**src/rtl/cart_bus_ctrl_if.sv**
```systemverilog
// Request-side bus between the CPU memory arbiter (master) and the cartridge bus controller (slave).
// The arbiter raises req_rd/req_wr with addr/din; the controller answers with dout, a one-cycle ack and busy.
interface cart_bus_ctrl_if #(
    parameter int AW = 16,
    parameter int DW = 8
);
    logic          req_rd;
    logic          req_wr;
    logic [AW-1:0] addr;
    logic [DW-1:0] din;
    logic [DW-1:0] dout;
    logic          ack;
    logic          busy;

    modport master (
        output req_rd, req_wr, addr, din,
        input  dout, ack, busy
    );

    modport slave (
        input  req_rd, req_wr, addr, din,
        output dout, ack, busy
    );
endinterface

```
**src/rtl/cart_bus_ctrl.sv**
```systemverilog
// Game Boy cartridge bus controller: one /CS-framed read or write per request, plus cart PHI clock.
// Latency: /CS low T_SETUP+T_STROBE+T_HOLD cycles after accept, ack in the following cycle.
// Backpressure: requests are sampled only in IDLE; busy flags an occupied bus. CART_CLK_SYNC_EN aligns PHI to accepts.
module cart_bus_ctrl #(
    parameter int AW          = 16,
    parameter int DW          = 8,
    parameter int T_SETUP     = 1,
    parameter int T_STROBE    = 2,
    parameter int T_HOLD      = 1,
    parameter int CLKDIV_LOG2 = 3
) (
    input  logic          clk_8m,
    input  logic          rst,
    cart_bus_ctrl_if.slave bus,
    output logic [AW-1:0] cart_a,
    input  logic [DW-1:0] cart_d_in,
    output logic [DW-1:0] cart_d_out,
    output logic          cart_ncs,
    output logic          cart_nrd,
    output logic          cart_nwr,
    output logic          cart_clk,
    output logic          cart_busdir
);
    localparam int T_SS  = (T_SETUP > T_STROBE) ? T_SETUP : T_STROBE;
    localparam int T_MAX = (T_SS > T_HOLD) ? T_SS : T_HOLD;
    localparam int CW    = $clog2(T_MAX + 1);

    // Counter reloads are phase length minus one: the reload edge itself starts the first cycle.
    localparam logic [CW-1:0] C_SETUP  = CW'(T_SETUP - 1);
    localparam logic [CW-1:0] C_STROBE = CW'(T_STROBE - 1);
    localparam logic [CW-1:0] C_HOLD   = CW'(T_HOLD - 1);

    typedef enum logic [1:0] {IDLE, SETUP, STROBE, HOLD} state_t;

    state_t                 state;
    logic [CW-1:0]          cnt;
    logic                   is_rd;
    logic [CLKDIV_LOG2-1:0] div;
    logic [DW-1:0]          dout_q;
    logic                   ack_q;

    always_ff @(posedge clk_8m) begin
        if (rst) begin
            state      <= IDLE;
            cnt        <= '0;
            is_rd      <= 1'b0;
            div        <= '0;
            dout_q     <= '1;
            ack_q      <= 1'b0;
            cart_a     <= '0;
            cart_d_out <= '0;
            cart_ncs   <= 1'b1;
            cart_nrd   <= 1'b1;
            cart_nwr   <= 1'b1;
        end else begin
            ack_q <= 1'b0;
            div   <= div + 1'b1;
            case (state)
                IDLE: begin
                    if (bus.req_rd || bus.req_wr) begin
                        state    <= SETUP;
                        cnt      <= C_SETUP;
                        cart_a   <= bus.addr;
                        cart_ncs <= 1'b0;
                        is_rd    <= bus.req_rd;
                        // A simultaneous write request is dropped in favour of the read.
                        if (bus.req_rd) begin
                            cart_nrd <= 1'b0;
                        end else begin
                            cart_d_out <= bus.din;
                        end
`ifdef CART_CLK_SYNC_EN
                        div <= '0;
`endif
                    end
                end
                SETUP: begin
                    if (cnt == '0) begin
                        state    <= STROBE;
                        cnt      <= C_STROBE;
                        cart_nwr <= is_rd;
                    end else begin
                        cnt <= cnt - 1'b1;
                    end
                end
                STROBE: begin
                    if (cnt == '0) begin
                        state    <= HOLD;
                        cnt      <= C_HOLD;
                        cart_nwr <= 1'b1;
                        if (is_rd) begin
                            dout_q <= cart_d_in;
                        end
                    end else begin
                        cnt <= cnt - 1'b1;
                    end
                end
                HOLD: begin
                    if (cnt == '0) begin
                        state    <= IDLE;
                        cart_ncs <= 1'b1;
                        cart_nrd <= 1'b1;
                        ack_q    <= 1'b1;
                    end else begin
                        cnt <= cnt - 1'b1;
                    end
                end
                default: state <= IDLE;
            endcase
        end
    end

    assign bus.dout    = dout_q;
    assign bus.ack     = ack_q;
    assign bus.busy    = (state != IDLE) || bus.req_rd || bus.req_wr;
    assign cart_clk    = div[CLKDIV_LOG2-1];
    assign cart_busdir = ~cart_nrd;
endmodule

```
**src/flat_wrapper.sv**
```systemverilog
// flat-port wrapper written by rule: the top's interface ports become plain ports
module cart_bus_ctrl_flat 
#(
    parameter int AW          = 16,
    parameter int DW          = 8,
    parameter int T_SETUP     = 1,
    parameter int T_STROBE    = 2,
    parameter int T_HOLD      = 1,
    parameter int CLKDIV_LOG2 = 3
)
  (clk_8m, rst, cart_a, cart_d_in, cart_d_out, cart_ncs, cart_nrd, cart_nwr, cart_clk, cart_busdir, bus_req_rd, bus_req_wr, bus_addr, bus_din, bus_dout, bus_ack, bus_busy);
  cart_bus_ctrl_if #(.AW(AW), .DW(DW)) bus_i ();
  input  logic clk_8m;
  input  logic rst;
  output logic [AW-1:0] cart_a;
  input  logic [DW-1:0] cart_d_in;
  output logic [DW-1:0] cart_d_out;
  output logic cart_ncs;
  output logic cart_nrd;
  output logic cart_nwr;
  output logic cart_clk;
  output logic cart_busdir;
  input wire logic [$bits(bus_i.req_rd)-1:0] bus_req_rd;
  input wire logic [$bits(bus_i.req_wr)-1:0] bus_req_wr;
  input wire logic [$bits(bus_i.addr)-1:0] bus_addr;
  input wire logic [$bits(bus_i.din)-1:0] bus_din;
  output wire logic [$bits(bus_i.dout)-1:0] bus_dout;
  output wire logic [$bits(bus_i.ack)-1:0] bus_ack;
  output wire logic [$bits(bus_i.busy)-1:0] bus_busy;
  assign bus_i.req_rd = bus_req_rd;
  assign bus_i.req_wr = bus_req_wr;
  assign bus_i.addr = bus_addr;
  assign bus_i.din = bus_din;
  assign bus_dout = bus_i.dout;
  assign bus_ack = bus_i.ack;
  assign bus_busy = bus_i.busy;
  cart_bus_ctrl #(.AW(AW), .DW(DW), .T_SETUP(T_SETUP), .T_STROBE(T_STROBE), .T_HOLD(T_HOLD), .CLKDIV_LOG2(CLKDIV_LOG2)) u_core (.clk_8m(clk_8m), .rst(rst), .bus(bus_i), .cart_a(cart_a), .cart_d_in(cart_d_in), .cart_d_out(cart_d_out), .cart_ncs(cart_ncs), .cart_nrd(cart_nrd), .cart_nwr(cart_nwr), .cart_clk(cart_clk), .cart_busdir(cart_busdir));
endmodule
```
**config.mk**
```make
export PLATFORM = ihp-sg13g2
export DESIGN_NAME = cart_bus_ctrl_flat
export DESIGN_NICKNAME = d
export VERILOG_FILES = /design/src/rtl/cart_bus_ctrl_if.sv /design/src/rtl/cart_bus_ctrl.sv /design/src/flat_wrapper.sv
export SDC_FILE = /design/constraint.sdc
export NUM_CORES = 1
export LEC_CHECK = 0
export BUFFER_PORTS_ARGS = -buffer_cell sg13g2_buf_2
export CAP_MARGIN = 25
export CORE_MARGIN = 20
export CORE_UTILIZATION = 52
export DETAILED_ROUTE_END_ITERATION = 8
export GPL_TIMING_DRIVEN = 0
export PLACE_DENSITY = 0.87
export SYNTH_ARGS = -nofsm -noshare
export SYNTH_HDL_FRONTEND = slang
export SYNTH_SLANG_ARGS = --single-unit
```
**constraint.sdc**
```tcl
create_clock -name clk_8m -period 1.1 [get_ports clk_8m]
set_clock_uncertainty 0.05 [all_clocks]
set_input_delay 0.275 -clock clk_8m [delete_from_list [all_inputs] [get_ports clk_8m]]
set_output_delay 0.275 -clock clk_8m [all_outputs]
set_load 0.01 [all_outputs]
```
**ihp-sg13g2_excerpts/config.mk**
```make
# Some lines of ihp-sg13g2/config.mk
# The design's config.mk overrides what is set with ?=.
export DONT_USE_CELLS += \
sg13g2_lgcp_1 \
sg13g2_sighold \
sg13g2_slgcp_1 \
sg13g2_dfrbp_2
export CORE_MARGIN ?= 17.5
export PLACE_DENSITY ?= 0.65
export MIN_ROUTING_LAYER    ?= Metal2
export MAX_ROUTING_LAYER    ?= Metal5
```
**ihp-sg13g2_excerpts/tech.lef**
```lef
# Some lines of ihp-sg13g2/lef/sg13g2_tech.lef
LAYER Metal1
  TYPE ROUTING ;
  DIRECTION HORIZONTAL ;
  PITCH 0.42 ;
  WIDTH 0.16 ;
END Metal1
LAYER Metal2
  TYPE ROUTING ;
  DIRECTION VERTICAL ;
  PITCH 0.48 ;
  WIDTH 0.20 ;
END Metal2
LAYER Metal3
  TYPE ROUTING ;
  DIRECTION HORIZONTAL ;
  PITCH 0.42 ;
  WIDTH 0.20 ;
END Metal3
LAYER Metal4
  TYPE ROUTING ;
  DIRECTION VERTICAL ;
  PITCH 0.48 ;
  WIDTH 0.20 ;
END Metal4
LAYER Metal5
  TYPE ROUTING ;
  DIRECTION HORIZONTAL ;
  PITCH 0.42 ;
  WIDTH 0.20 ;
END Metal5
# Some lines of ihp-sg13g2/lef/sg13g2_stdcell.lef
SITE CoreSite
  CLASS CORE ;
  SIZE 0.48 BY 3.78 ;
END CoreSite
```
**ihp-sg13g2_excerpts/setRC.tcl**
```tcl
# Some lines of ihp-sg13g2/setRC.tcl
# kohm/um and pF/um, for estimates until the routed wires are extracted.
set_layer_rc -layer Metal2 -resistance 2.53519E-03 -capacitance 1.69121E-04
set_layer_rc -layer Metal3 -resistance 1.54329E-03 -capacitance 1.82832E-04
set_layer_rc -layer Metal4 -resistance 6.31424E-04 -capacitance 1.66454E-04
set_layer_rc -layer Metal5 -resistance 6.84051E-04 -capacitance 8.57431E-05
set_wire_rc -signal -resistance 2.07259E-03 -capacitance 1.73072E-04
set_wire_rc -clock -resistance 2.48603E-03 -capacitance 1.44812E-04
```
**ihp-sg13g2_excerpts/cells.lib**
```liberty
/* Excerpt of the cell library that the flow read, with its values unchanged. It holds, for a
   selection of cell families, the type with the most total area after synthesis of the first run.
   It also covers part of the worst setup path after synthesis of the first run. Some of that path's
   arcs have their delay table, with only the index points near the path's slews and loads. The
   other tables are samples, cut to their first index points. Other cells, attributes and tables are
   omitted. */
/* ihp-sg13g2/lib/sg13g2_stdcell_typ_1p20V_25C.lib */
library (sg13g2_stdcell_typ_1p20V_25C) {
  delay_model : table_lookup;
  capacitive_load_unit (1,pf);
  leakage_power_unit : "1pW";
  time_unit : "1ns";
  voltage_unit : "1V";
  nom_temperature : 25;
  nom_voltage : 1.2;
  operating_conditions (sg13g2_stdcell_typ_1p20V_25C) {
    process : 1;
    temperature : 25;
    voltage : 1.2;
  }
  power_lut_template (POWER_7x7ds1) {
    variable_1 : input_transition_time;
    variable_2 : total_output_net_capacitance;
  }
  lu_table_template (TIMING_DELAY_7x7ds1) {
    variable_1 : input_net_transition;
    variable_2 : total_output_net_capacitance;
  }
  power_lut_template (passive_POWER_7x1ds1) {
    variable_1 : input_transition_time;
  }
  cell (sg13g2_a21oi_1) {
    area : 9.072;
    cell_leakage_power : 114.477;
    pin (Y) {
      direction : "output";
      function : "!((A1*A2)+B1)";
    }
    pin (A1) {
      direction : "input";
      capacitance : 0.00301392;
    }
    pin (A2) {
      direction : "input";
      capacitance : 0.00304949;
    }
    pin (B1) {
      direction : "input";
      capacitance : 0.00287829;
    }
  }
  cell (sg13g2_buf_4) {
    area : 14.5152;
    pin (X) {
      direction : "output";
      function : "A";
      timing () {
        related_pin : "A";
        timing_sense : positive_unate;
        timing_type : combinational;
        cell_rise (TIMING_DELAY_7x7ds1) {
          index_1 ("0.0966, 0.174, 0.3294");
          index_2 ("0.001, 0.0936, 0.156");
          values ( \
            "0.112562, 0.189354, 0.233147", \
            "0.142069, 0.221334, 0.264958", \
            "0.186016, 0.270647, 0.313167" \
          );
        }
      }
    }
    pin (A) {
      direction : "input";
      capacitance : 0.00370215;
    }
  }
  cell (sg13g2_buf_8) {
    area : 23.5872;
    cell_leakage_power : 692.69;
    pin (X) {
      direction : "output";
      function : "A";
    }
    pin (A) {
      direction : "input";
      capacitance : 0.00856578;
    }
  }
  cell (sg13g2_dfrbpq_1) {
    area : 48.9888;
    cell_leakage_power : 510.516;
    pin (Q) {
      direction : "output";
      function : "IQ";
    }
    pin (CLK) {
      direction : "input";
      capacitance : 0.00276968;
      internal_power () {
        rise_power (passive_POWER_7x1ds1) {
          index_1 ("0.0186, 0.0966");
          values ( \
            "0.0110468, 0.0106605" \
          );
        }
      }
    }
    pin (D) {
      direction : "input";
      capacitance : 0.00141962;
    }
    pin (RESET_B) {
      direction : "input";
      capacitance : 0.00508666;
    }
    ff (IQ,IQN) {
      clear : "RESET_B'";
      clocked_on : "CLK";
      next_state : "D";
    }
  }
  cell (sg13g2_nand2_1) {
    area : 7.2576;
    pin (Y) {
      direction : "output";
      function : "!(A*B)";
      timing () {
        related_pin : "A";
        timing_sense : negative_unate;
        timing_type : combinational;
        cell_fall (TIMING_DELAY_7x7ds1) {
          index_1 ("0.0186, 0.0966");
          index_2 ("0.001, 0.0234, 0.039");
          values ( \
            "0.0301493, 0.124142, 0.187883", \
            "0.0529312, 0.165599, 0.230177" \
          );
        }
      }
    }
    pin (A) {
      direction : "input";
      capacitance : 0.00288593;
    }
    pin (B) {
      direction : "input";
      capacitance : 0.00297812;
    }
  }
  cell (sg13g2_nand3_1) {
    area : 9.072;
    cell_leakage_power : 87.1848;
    pin (Y) {
      direction : "output";
      function : "!(A*B*C)";
    }
    pin (A) {
      direction : "input";
      capacitance : 0.00287977;
    }
    pin (B) {
      direction : "input";
      capacitance : 0.00300949;
    }
    pin (C) {
      direction : "input";
      capacitance : 0.00297917;
    }
  }
  cell (sg13g2_nor2_2) {
    area : 10.8864;
    pin (Y) {
      direction : "output";
      function : "!(A+B)";
      timing () {
        related_pin : "A";
        timing_sense : negative_unate;
        timing_type : combinational;
        cell_rise (TIMING_DELAY_7x7ds1) {
          index_1 ("0.0186, 0.0966");
          index_2 ("0.0234, 0.039, 0.0648");
          values ( \
            "0.106203, 0.15156, 0.226241", \
            "0.136898, 0.183051, 0.258155" \
          );
        }
      }
    }
    pin (A) {
      direction : "input";
      capacitance : 0.00580332;
    }
    pin (B) {
      direction : "input";
      capacitance : 0.00560432;
    }
  }
  cell (sg13g2_o21ai_1) {
    area : 9.072;
    cell_leakage_power : 126.64;
    pin (Y) {
      direction : "output";
      function : "!((A1+A2)*B1)";
      internal_power () {
        related_pin : "B1";
        rise_power (POWER_7x7ds1) {
          index_1 ("0.0186, 0.0966");
          index_2 ("0.001, 0.0234, 0.039");
          values ( \
            "0.00172614, 0.00224959, 0.00224182", \
            "0.00156982, 0.00200902, 0.00204874" \
          );
        }
      }
    }
    pin (A1) {
      direction : "input";
      capacitance : 0.00337155;
    }
    pin (A2) {
      direction : "input";
      capacitance : 0.0033406;
    }
    pin (B1) {
      direction : "input";
      capacitance : 0.00320963;
    }
  }
}
```
# Cells and area after synthesis of the first run, for the excerpt's cell types
# synth_cells_by_type
cell_type,count,area_um2
dfrbpq_1,44,2155.5
o21ai_1,28,254.0
a21oi_1,27,244.9
buf_8,10,235.9
nand3_1,25,226.8
nand2_1,5,36.3
buf_4,2,29.0
nor2_2,2,21.8
other types (20),66,720.2
all cells,209,3924.4

# Worst setup path after synthesis of the first run, arc by arc
# No wires, ideal clock.
# synth_launch
path_type,in2out
port_arrival_ns,0.2750
# synth_path_arcs
cell_type,pins,edges,input_transition_ns,load_pF,arc_delay_ns,out_arrival_ns
nor2_2,A to Y,fall to rise,0.0000,0.0316,0.1226,0.3976
buf_4,A to X,rise to rise,0.1450,0.0341,0.1590,0.5566
nand2_1,A to Y,rise to fall,0.0552,0.0130,0.0961,0.6526
# synth_capture
t_arrival_ns,0.6526
required_ns,0.7750
setup_slack_ns,0.1224

==> results of run 1 <==
==> timing repair <==
item,CTS,global route
pin swaps,19,9
setup buffers,9,7
endpoints found under the hold margin,0,0
gates resized for setup,31,16
hold buffers,0,0
endpoints found under the setup margin,38,39
==> kinds of logic after synthesis <==
group | Yosys count
compound gates | 61
xor+xnor | 2
buf+inv | 20
flops | 44
mux | 8
other cells | 1
simple gates | 73
==> worst paths after layout <==
check | start | end | cells past startpoint
min | bus_addr[2] | u_core.cart_a[2]$_SDFFE_PP0P_ | 3
max reg2reg | u_core.state[0]$_SDFFE_PP0P_ | u_core.cart_a[12]$_SDFFE_PP0P_ | 8
min reg2reg | u_core.div[0]$_SDFF_PP0_ | u_core.div[0]$_SDFF_PP0_ | 1
max | u_core.state[0]$_SDFFE_PP0P_ | bus_busy | 4
==> registers in the layout, summed over array words and instances (netlist names) <==
register           cells
u_core.cnt             2
u_core.cart_ncs        1
u_core.cart_d_out      8
u_core.div             3
u_core.cart_a         16
u_core.cart_nrd        1
u_core.bus.ack         1
u_core.bus.dout        8
u_core.is_rd           1
u_core.state           2
u_core.cart_nwr        1
==> metal layers <==
metal / vias to the layer above / routed length, um
Metal1: 1028 / -
Metal5: - / 0
Metal3: 50 / 3520
Metal2: 901 / 5240
Metal4: 0 / 272
==> worst min-delay path: stages <==
cell and delay, ps:
sg13g2_buf_2 60, sg13g2_nand3_1 30, sg13g2_a21oi_1 50
==> power by group through the flow <==
| stage | Combinational, mW | Clock [mW] | Sequential (mW) |
|---|---|---|---|
| after floorplan | 0.445 | 0 | 2.39 |
| after global placement | 0.677 | 0 | 2.38 |
| after detailed placement | 0.728 | 0 | 2.38 |
| after CTS | 0.889 | 0.682 | 2.36 |
| after global routing | 0.991 | 0.748 | 2.37 |
| final | 0.921 | 0.683 | 2.36 |
==> stage by stage <==
stage	worst slack [ps]	hold WS, ps	utilization, %	area (um2)	TNS (ps)
after floorplan	122	203	-	4240	0
after global placement	-140	215	68.2	4900	-140
after detailed placement	-374	232	70.0	5030	-8850
after CTS	-139	159	75.5	5420	-1090
after global routing	-87.4	142	75.8	5450	-349
final	-33.1	165	75.8	5450	-33.1
==> layout make-up <==
type / instances / area (um2)
plain buffers: 13 / 256
repair buffers: 105 / 1130
fillers: 291 / 1740
inverters: 3 / 16.3
tie cells: 44 / 319
multi-input cells: 144 / 1410
clock inverters: 4 / 21.8
clock buffers: 9 / 131
flip-flops and latches: 44 / 2160
==> placed cells by master, fill, tap and decap left out <==
master,Yosys,routed
sg13g2_a21o_1,2,2
sg13g2_a21oi_1,27,26
sg13g2_a21oi_2,0,1
sg13g2_a221oi_1,1,1
sg13g2_a22oi_1,3,3
sg13g2_and3_1,1,1
sg13g2_buf_1,3,19
sg13g2_buf_16,1,3
sg13g2_buf_2,1,77
sg13g2_buf_4,2,13
sg13g2_buf_8,10,15
sg13g2_dfrbpq_1,44,42
sg13g2_dfrbpq_2,0,2
sg13g2_inv_1,3,7
sg13g2_mux2_1,8,8
sg13g2_nand2_1,5,4
sg13g2_nand2_2,0,1
sg13g2_nand2b_1,5,5
sg13g2_nand3_1,25,25
sg13g2_nand3b_1,2,2
sg13g2_nor2_1,9,9
sg13g2_nor2_2,2,2
sg13g2_nor2b_1,2,2
sg13g2_nor2b_2,1,1
sg13g2_nor3_1,1,1
sg13g2_o21ai_1,28,28
sg13g2_or2_1,18,18
sg13g2_or2_2,2,2
sg13g2_tiehi,1,44
sg13g2_xnor2_1,1,1
sg13g2_xor2_1,1,1
==> run summary, run 1 <==
clock tree sinks: 44
CP startpoint kind: flop
Max Clock Freq: 883 MHz
Synth Cell Area: 0.00392 mm2
proportion of netlist area held by the largest area contributor: 54.9%
via count: 1979
post-synthesis share of cell area spent on and, or, nand and nor gates: 16.8%
cell count after synthesis: 209
weighted congestion reported at the end of routability-driven placement: 0.506
number of non-filler instances in the completed layout: 366
main combinational cell family by area after synthesis: simple AND/OR/NAND/NOR gates
number of buffers added on ports: 73
slew of the pin with the lowest slew margin: 249 ps
Hold Violations, Final: 0
nets@finish: 400
violated checks: negative setup slack
Power Density: 728 mW/mm2
# rows: 22
critical path data arrival time: 810 ps
TritonCTS clock tree: done
max-capacitance violation count: 0
global route hottest layer: Metal2
drt drc: 0
clk root buf: sg13g2_buf_4
cell family with most CP delay: flip-flops
Routed wire per std cell: 24.7 um
status: complete, but fails checks
number of distinct library cell variants in the gate-level netlist after synthesis: 28
Seq cells post-synth: 44
number of antenna violations at the first check in global routing: 0
Compound-Gate Fraction of Synth Area: 14.6%
portion of the clock cycle consumed by the worst path in the final layout: 103%
Clock Power Share: 17.2%
normalized max-slew margin: 90.1%
final max-slew violation count: 0
largest fanout of any net on the critical path: 3
aggregate routed wire length: 9020 um
initial drt markers: 133
unrepaired setup endpoints after global routing: true
slowest stage delay, CP: 210 ps
number of top-level pins: 75
DIE AREA: 0.0161 mm2
horizontal die dimension: 127 um
routing usage on Metal2: 21.9%
cell-internal power: 3.12 mW
xor/xnor share of the synthesized area: 0.740%
static leakage: 157 nW
CTS max path bufs: 2
largest area contributor in the netlist: sg13g2_dfrbpq_1
share of total power in sequential cells: 59.5%
grt Metal4 use: 0%
die span in y: 127 um
leading register cell type out of synthesis: sg13g2_dfrbpq_1
total of endpoints with negative setup slack in the final report: 1
clock period minus worst slack: 1130 ps
maximum number of pins on one net before global-route repair: 9
worst hold-check path type: input pin to flop
Cell Chain, Critical Path: buf_16, nor2_2, nand2_2, buf_8
slack of the critical path: -33.1 ps
Vias per Instance: 5.41
number of global-route vias before repair: 1999
power consumption: 3.96 mW
fraction of power spent switching nets: 21.2%
most frequent cells after synthesis: 44 x sg13g2_dfrbpq_1, 28 x sg13g2_o21ai_1, 27 x sg13g2_a21oi_1, 25 x sg13g2_nand3_1, 18 x sg13g2_or2_1
worst reg2reg setup slack: 0 ps
switching power total: 0.842 mW
portion of the post-synthesis area used by sequential elements: 54.9%
crit path max-delay cell type: sg13g2_dfrbpq_2
starting density of the core: 54.6%
clock latency of the later-clocked register in the worst-skew pair: 230 ps
Gate power share: 23.2%
global-route wire length before repair: 13500 um
total global routing overflow: 0
Peak supply drop: 0.0114 V
number of max-fanout violations in the final report: 0
global router's overall resource usage: 7.80%
nature of the critical path endpoint: primary output
CP Data Required Time: 770 ps
share of post-route cells with drive strength above 1: 32.0%
clock transition at the registers of the reported paths: 50 ps
number of H-tree levels: 3
area inside the core boundary: 0.00719 mm2
total clock buffers created by CTS: 9
path type of the worst setup path: flop to primary output
WP buf/inv: 2
area overhead of the layout relative to synthesis: 38.7%
detailed-placement wirelength estimate: 6610 um
total number of tap cells: 0
mux share of post-synthesis cell area: 3.70%
Ys Warns: 1
number of iterations in the first detailed-routing pass: 5
cell types occupying the most area after synthesis: sg13g2_dfrbpq_1 55%, sg13g2_o21ai_1 6.5%, sg13g2_a21oi_1 6.2%, sg13g2_buf_8 6.0%, sg13g2_nand3_1 5.8%
Placed Instances: 343
most frequent cell after synthesis: sg13g2_dfrbpq_1
number of nets with antenna violations after detailed routing: 0
ant diodes: 0
Mean Syn Cell Area: 18.8 um2
Metal3 Use GR: 10.8%
No activity file was read; power rests on OpenSTA's default activity.
==> run 2: changes to the inputs <==
Settings changed: CORE_MARGIN 20 to not set.
==> run 2 against run 1 <==
  * The run still ends with negative setup slack unresolved
  * Register-to-register slack worse by 20 ps
  * Final area increased by 0.67%
  * Global-route usage grew 0.56 points
  * Sequential power hardly changed
  * Critical path type is now input pin to primary output
  * Highest routed layer unchanged
==> run summary, run 2 (same netlist as run 1, synthesis figures left out) <==
status: complete, but fails checks
violated checks: negative setup slack
clk root buf: sg13g2_buf_4
hold buffer count at cts: 0
number of buffers added on ports: 73
number of flip-flops under the largest register name: 16
global router's overall resource usage: 8.36%
launching element of the worst setup path: bus_req_wr
starting density of the core: 54.6%
sum of routed wire segments on Metal2: 4920 um
number of global-route vias before repair: 2003
clock latency of the later-clocked register in the worst-skew pair: 220 ps
die span in y: 122 um
total clock buffers created by CTS: 9
# rows: 22
max-capacitance violation count: 0
slew of the pin with the lowest slew margin: 238 ps
Peak supply drop: 0.00507 V
TritonCTS clock tree: done
aggregate routed wire length: 8900 um
initial drt markers: 90
worst hold-check path type: input pin to flop
number of iterations in the first detailed-routing pass: 4
clock period minus worst slack: 1180 ps
final core utilization: 76.3%
number of antenna violations at the first check in global routing: 0
CP startpoint kind: input pin
final design area excluding fillers: 0.00548 mm2
weighted congestion reported at the end of routability-driven placement: 0.517
Vias per Instance: 5.27
CP Data Required Time: 770 ps
Placement Setup Slack: -384 ps
area inside the core boundary: 0.00719 mm2
startpoint of the lowest-slack hold path: bus_addr[8]
number of non-filler instances in the completed layout: 372
maximum number of pins on one net before global-route repair: 9
clock tree sinks: 44
nets@finish: 406
global-route wire length before repair: 13400 um
normalized max-slew margin: 90.5%
length of routed Metal4 wiring: 406 um
slack of the critical path: -82.6 ps
leading cell type in the layout, fill and taps excluded: sg13g2_buf_2
unrepaired setup endpoints after global routing: true
share of post-route cells with drive strength above 1: 32.5%
largest fanout of any net on the critical path: 8
total global routing overflow: 0
number of H-tree levels: 3
nature of the critical path endpoint: primary output
static leakage: 151 nW
final total negative setup slack: -189 ps
clock transition at the registers of the reported paths: 50 ps
detailed-placement wirelength estimate: 6430 um
number of max-fanout violations in the final report: 0
register with the most flip-flops: u_core.cart_a
drt drc: 0
Placed Instances: 343
Power Density: 716 mW/mm2
total number of tap cells: 0
horizontal die dimension: 122 um
via count: 1961
total of fill cells in the finished design: 300
Max Clock Freq: 846 MHz
total of endpoints with negative setup slack in the final report: 8
DIE AREA: 0.0149 mm2
register cell area after layout: 0.00216 mm2
ant diodes: 0
number of top-level pins: 75
portion of the clock cycle consumed by the worst path in the final layout: 108%
worst r2r src: u_core.state[1]$_SDFFE_PP0P_
area overhead of the layout relative to synthesis: 39.7%
number of nets with antenna violations after detailed routing: 0
final max-slew violation count: 0
path type of the worst setup path: input pin to primary output
CTS max path bufs: 2
area occupied by multi-input gates: 0.00142 mm2
DR WL Metal3: 3570 um
top library cells by usage in the layout, fill and taps aside: 79 x sg13g2_buf_2, 44 x sg13g2_tiehi, 42 x sg13g2_dfrbpq_1, 28 x sg13g2_o21ai_1, 26 x sg13g2_a21oi_1
cell area after placement: 0.00503 mm2
Hold Violations, Final: 0
Routed wire per std cell: 23.9 um
critical path data arrival time: 860 ps
## run 2: critical path: stages
cell and delay, ps:
sg13g2_buf_2 80, sg13g2_nor2_2 90, sg13g2_buf_8 90, sg13g2_buf_4 100
sg13g2_buf_16 80, sg13g2_nand2_2 50, sg13g2_buf_8 80
## run 2: final timing paths
path / endpoint / slack, ps / depth (start not counted)
worst max-delay path: bus_busy / -80 / 7
worst min-delay path: u_core.cart_a[8]$_SDFFE_PP0P_ / 170 / 3
worst max register to register: u_core.cart_a[7]$_SDFFE_PP0P_ / -20 / 8
worst min register to register: u_core.div[0]$_SDFF_PP0_ / 240 / 1
## run 2: area by class of cell
class	instances	share of cell area, %
clock buffers	9	2.38
inverters	3	0.298
clock inverters	4	0.397
multi-input cells	144	25.9
flip-flops and latches	44	39.4
repair buffers	108	20.0
plain buffers	16	5.79
tie cells	44	5.83
## run 2: timing repair
item / CTS / global route
pin swaps: 4 / 7
setup buffers: 15 / 7
gates resized for setup: 30 / 12
setup endpoints to repair: 39 / 33
## run 2: per-stage QoR
stage | hold WS (ps) | total power, mW
3_3_place_gp | 214 | 3.05
3_5_place_dp | 230 | 3.11
5_1_grt | 147 | 4.08
4_1_cts | 165 | 3.89
6_report | 167 | 3.92
2_1_floorplan | 203 | 2.84
## run 2: routing by layer
layer	track usage (%)	share of wire, %	vias to the layer above
Metal1	-	-	1042
Metal3	11.9	40	66
Metal4	0	4.6	0
Metal2	22.8	55	853
Metal5	0	0	-
## run 2: report_power, final
| part | internal (mW) | switching (mW) |
|---|---|---|
| Combinational | 0.483 | 0.406 |
| Clock | 0.312 | 0.360 |
| Sequential | 2.30 | 0.0617 |
==> run 3: changes to the inputs <==
Settings changed: ABC_AREA set to 1, CORE_ASPECT_RATIO set to 1.5, CORE_UTILIZATION 52 to 50, PLACE_DENSITY 0.87 to 0.86.
==> run 3 against run 2 <==
  * Largest cell class unchanged
  * Area after synthesis shrank 11%
  * The run now ends clean
  * Final area is 12% lower
  * Register-to-register slack improved by 70 ps
==> run summary, run 3 <==
status: complete, no violations
Routed wire per std cell: 20.8 um
top library cells by usage in the layout, fill and taps aside: 85 x sg13g2_buf_2, 44 x sg13g2_tiehi, 42 x sg13g2_dfrbpq_1, 32 x sg13g2_inv_1, 26 x sg13g2_nand2_1
register with the most flip-flops: u_core.cart_a
Synth Cell Area: 0.00349 mm2
mux share of post-synthesis cell area: 0%
Hold Violations, Final: 0
reg-to-reg endpoint: u_core.bus.dout[6]$_SDFFE_PP1P_
unrepaired setup endpoints after global routing: true
leading cell type in the layout, fill and taps excluded: sg13g2_buf_2
worst reg2reg setup slack: 50 ps
number of distinct library cell variants in the gate-level netlist after synthesis: 16
total number of tap cells: 0
most frequent cell after synthesis: sg13g2_dfrbpq_1
Power Density: 820 mW/mm2
portion of the clock cycle consumed by the worst path in the final layout: 96.2%
total global routing overflow: 0
Ys Warns: 1
starting density of the core: 52.5%
clock tree sinks: 44
Max Clock Freq: 945 MHz
critical path data arrival time: 730 ps
aggregate routed wire length: 7540 um
normalized max-slew margin: 92.3%
cell count after synthesis: 213
ant diodes: 0
Vias per Instance: 4.88
total of fill cells in the finished design: 329
path type of the worst setup path: flop to primary output
area inside the core boundary: 0.00665 mm2
area occupied by multi-input gates: 0.00110 mm2
WP buf/inv: 1
total of endpoints with negative setup slack in the final report: 0
nature of the critical path endpoint: primary output
largest fanout of any net on the critical path: 5
main combinational cell family by area after synthesis: simple AND/OR/NAND/NOR gates
weighted congestion reported at the end of routability-driven placement: 0.539
slew of the pin with the lowest slew margin: 194 ps
drt drc: 0
clock latency of the later-clocked register in the worst-skew pair: 220 ps
detailed-placement wirelength estimate: 6100 um
proportion of netlist area held by the largest area contributor: 61.7%
CTS max path bufs: 2
static leakage: 140 nW
horizontal die dimension: 103 um
clock period minus worst slack: 1060 ps
number of max-fanout violations in the final report: 0
crit path max-delay cell type: sg13g2_dfrbpq_2
Cell Chain, Critical Path: nor2_2, nand2_2, buf_2
nets@finish: 397
number of H-tree levels: 3
initial drt markers: 139
startpoint of the lowest-slack hold path: bus_din[3]
final max-slew violation count: 0
total clock buffers created by CTS: 9
die span in y: 137 um
via count: 1772
clock transition at the registers of the reported paths: 50 ps
Seq cells post-synth: 44
CP startpoint kind: flop
number of nets with antenna violations after detailed routing: 0
post-synthesis share of cell area spent on and, or, nand and nor gates: 20.7%
cell types occupying the most area after synthesis: sg13g2_dfrbpq_1 62%, sg13g2_a21oi_1 6.2%, sg13g2_nand2_1 5.6%, sg13g2_nor2_1 5.2%, sg13g2_nand3_1 4.7%
# rows: 26
xor/xnor share of the synthesized area: 0%
Compound-Gate Fraction of Synth Area: 10.6%
number of antenna violations at the first check in global routing: 0
number of cells traversed by the worst register-to-register path: 7
worst hold-check path type: input pin to flop
number of iterations in the first detailed-routing pass: 4
maximum number of pins on one net before global-route repair: 9
leading register cell type out of synthesis: sg13g2_dfrbpq_1
portion of the post-synthesis area used by sequential elements: 61.7%
clk root buf: sg13g2_buf_4
cell family with most CP delay: simple AND/OR/NAND/NOR gates
global-route wire length before repair: 11600 um
most frequent cells after synthesis: 44 x sg13g2_dfrbpq_1, 28 x sg13g2_inv_1, 27 x sg13g2_nand2_1, 25 x sg13g2_nor2_1, 24 x sg13g2_a21oi_1
number of buffers added on ports: 73
max-capacitance violation count: 0
number of top-level pins: 75
slowest stage delay, CP: 210 ps
power consumption: 3.94 mW
destination of the worst hold path: u_core.cart_d_out[3]$_SDFFE_PP0P_
number of logic stages on the critical path including buffering: 3
final total negative setup slack: 0 ps
Peak supply drop: 0.00665 V
number of global-route vias before repair: 1725
register cell area after layout: 0.00216 mm2
Mean Syn Cell Area: 16.4 um2
worst hold path stage count: 3
global router's overall resource usage: 7.62%
TritonCTS clock tree: done
number of flip-flops under the largest register name: 16
DIE AREA: 0.0142 mm2
share of post-route cells with drive strength above 1: 29.2%
CP Data Required Time: 770 ps
worst r2r src: u_core.cnt[0]$_SDFFE_PP0P_
largest area contributor in the netlist: sg13g2_dfrbpq_1
area overhead of the layout relative to synthesis: 37.7%
[run 3: worst max path at each step]
stage,from,end,slack (ps)
detailed placement,rst,u_core.cart_a[14]$_SDFFE_PP0P_,-180
finish,u_core.state[0]$_SDFFE_PP0P_,bus_busy,40
global route,u_core.state[1]$_SDFFE_PP0P_,bus_busy,-30
global placement,rst,u_core.cart_a[5]$_SDFFE_PP0P_,60
floorplan,rst,u_core.cart_a[10]$_SDFFE_PP0P_,190
CTS,u_core.state[1]$_SDFFE_PP0P_,bus_busy,6
[run 3: what timing repair did]
item | in CTS | in global routing
hold buffers | 0 | 0
setup buffers | 3 | 8
pin swaps | 2 | 3
gates cloned | 0 | 0
endpoints found under the setup margin | 22 | 29
gates resized for setup | 5 | 8
[run 3: where the power goes]
part           switching (mW)  internal [mW]  total, mW
Sequential             0.0802           2.43       2.51
Combinational           0.449          0.338      0.787
Clock                   0.339          0.311      0.651
[run 3: cells by family (layout without fill, tap and decap cells)]
logic type | count (synthesis) | after routing
flops | 44 | 44
compound gates | 41 | 41
buf+inv | 38 | 145
other cells | 1 | 44
simple gates | 89 | 89
[run 3: worst reg2reg max path, delay by kind of cell (launching register included)]
| family | cells | stage delay (ps) |
|---|---|---|
| buf+inv | 2 | 160 |
| flops | 1 | 210 |
| simple gates | 5 | 490 |
[run 3: layer usage]
metal	routed length (um)	GRT usage [%]	up-vias
Metal3	2830	9.58	54
Metal5	0	0	-
Metal1	-	-	976
Metal4	325	0	0
Metal2	4380	22.5	742
[run 3: final cells by class]
cell class / count / area share [%]
Tie cell: 44 / 6.64
Clock inverter: 4 / 0.452
Inverter: 30 / 3.54
Clock buffer: 9 / 2.71
Sequential cell: 44 / 44.9
Buffer: 8 / 1.43
Timing Repair Buffer: 94 / 17.5
Multi-Input combinational cell: 130 / 22.9
[run 3: per-stage QoR]
stage | instance area [um2] | utilization [%] | worst slack, ps | cells | hold WS [ps]
after floorplan | 3810 | - | 193 | 256 | 196
after global placement | 4470 | 67.2 | 60.3 | 329 | 208
after detailed placement | 4540 | 68.3 | -178 | 339 | 217
after CTS | 4730 | 71.1 | 6.02 | 355 | 176
after global routing | 4810 | 72.3 | -29.5 | 363 | 166
final | 4810 | 72.3 | 41.6 | 363 | 186
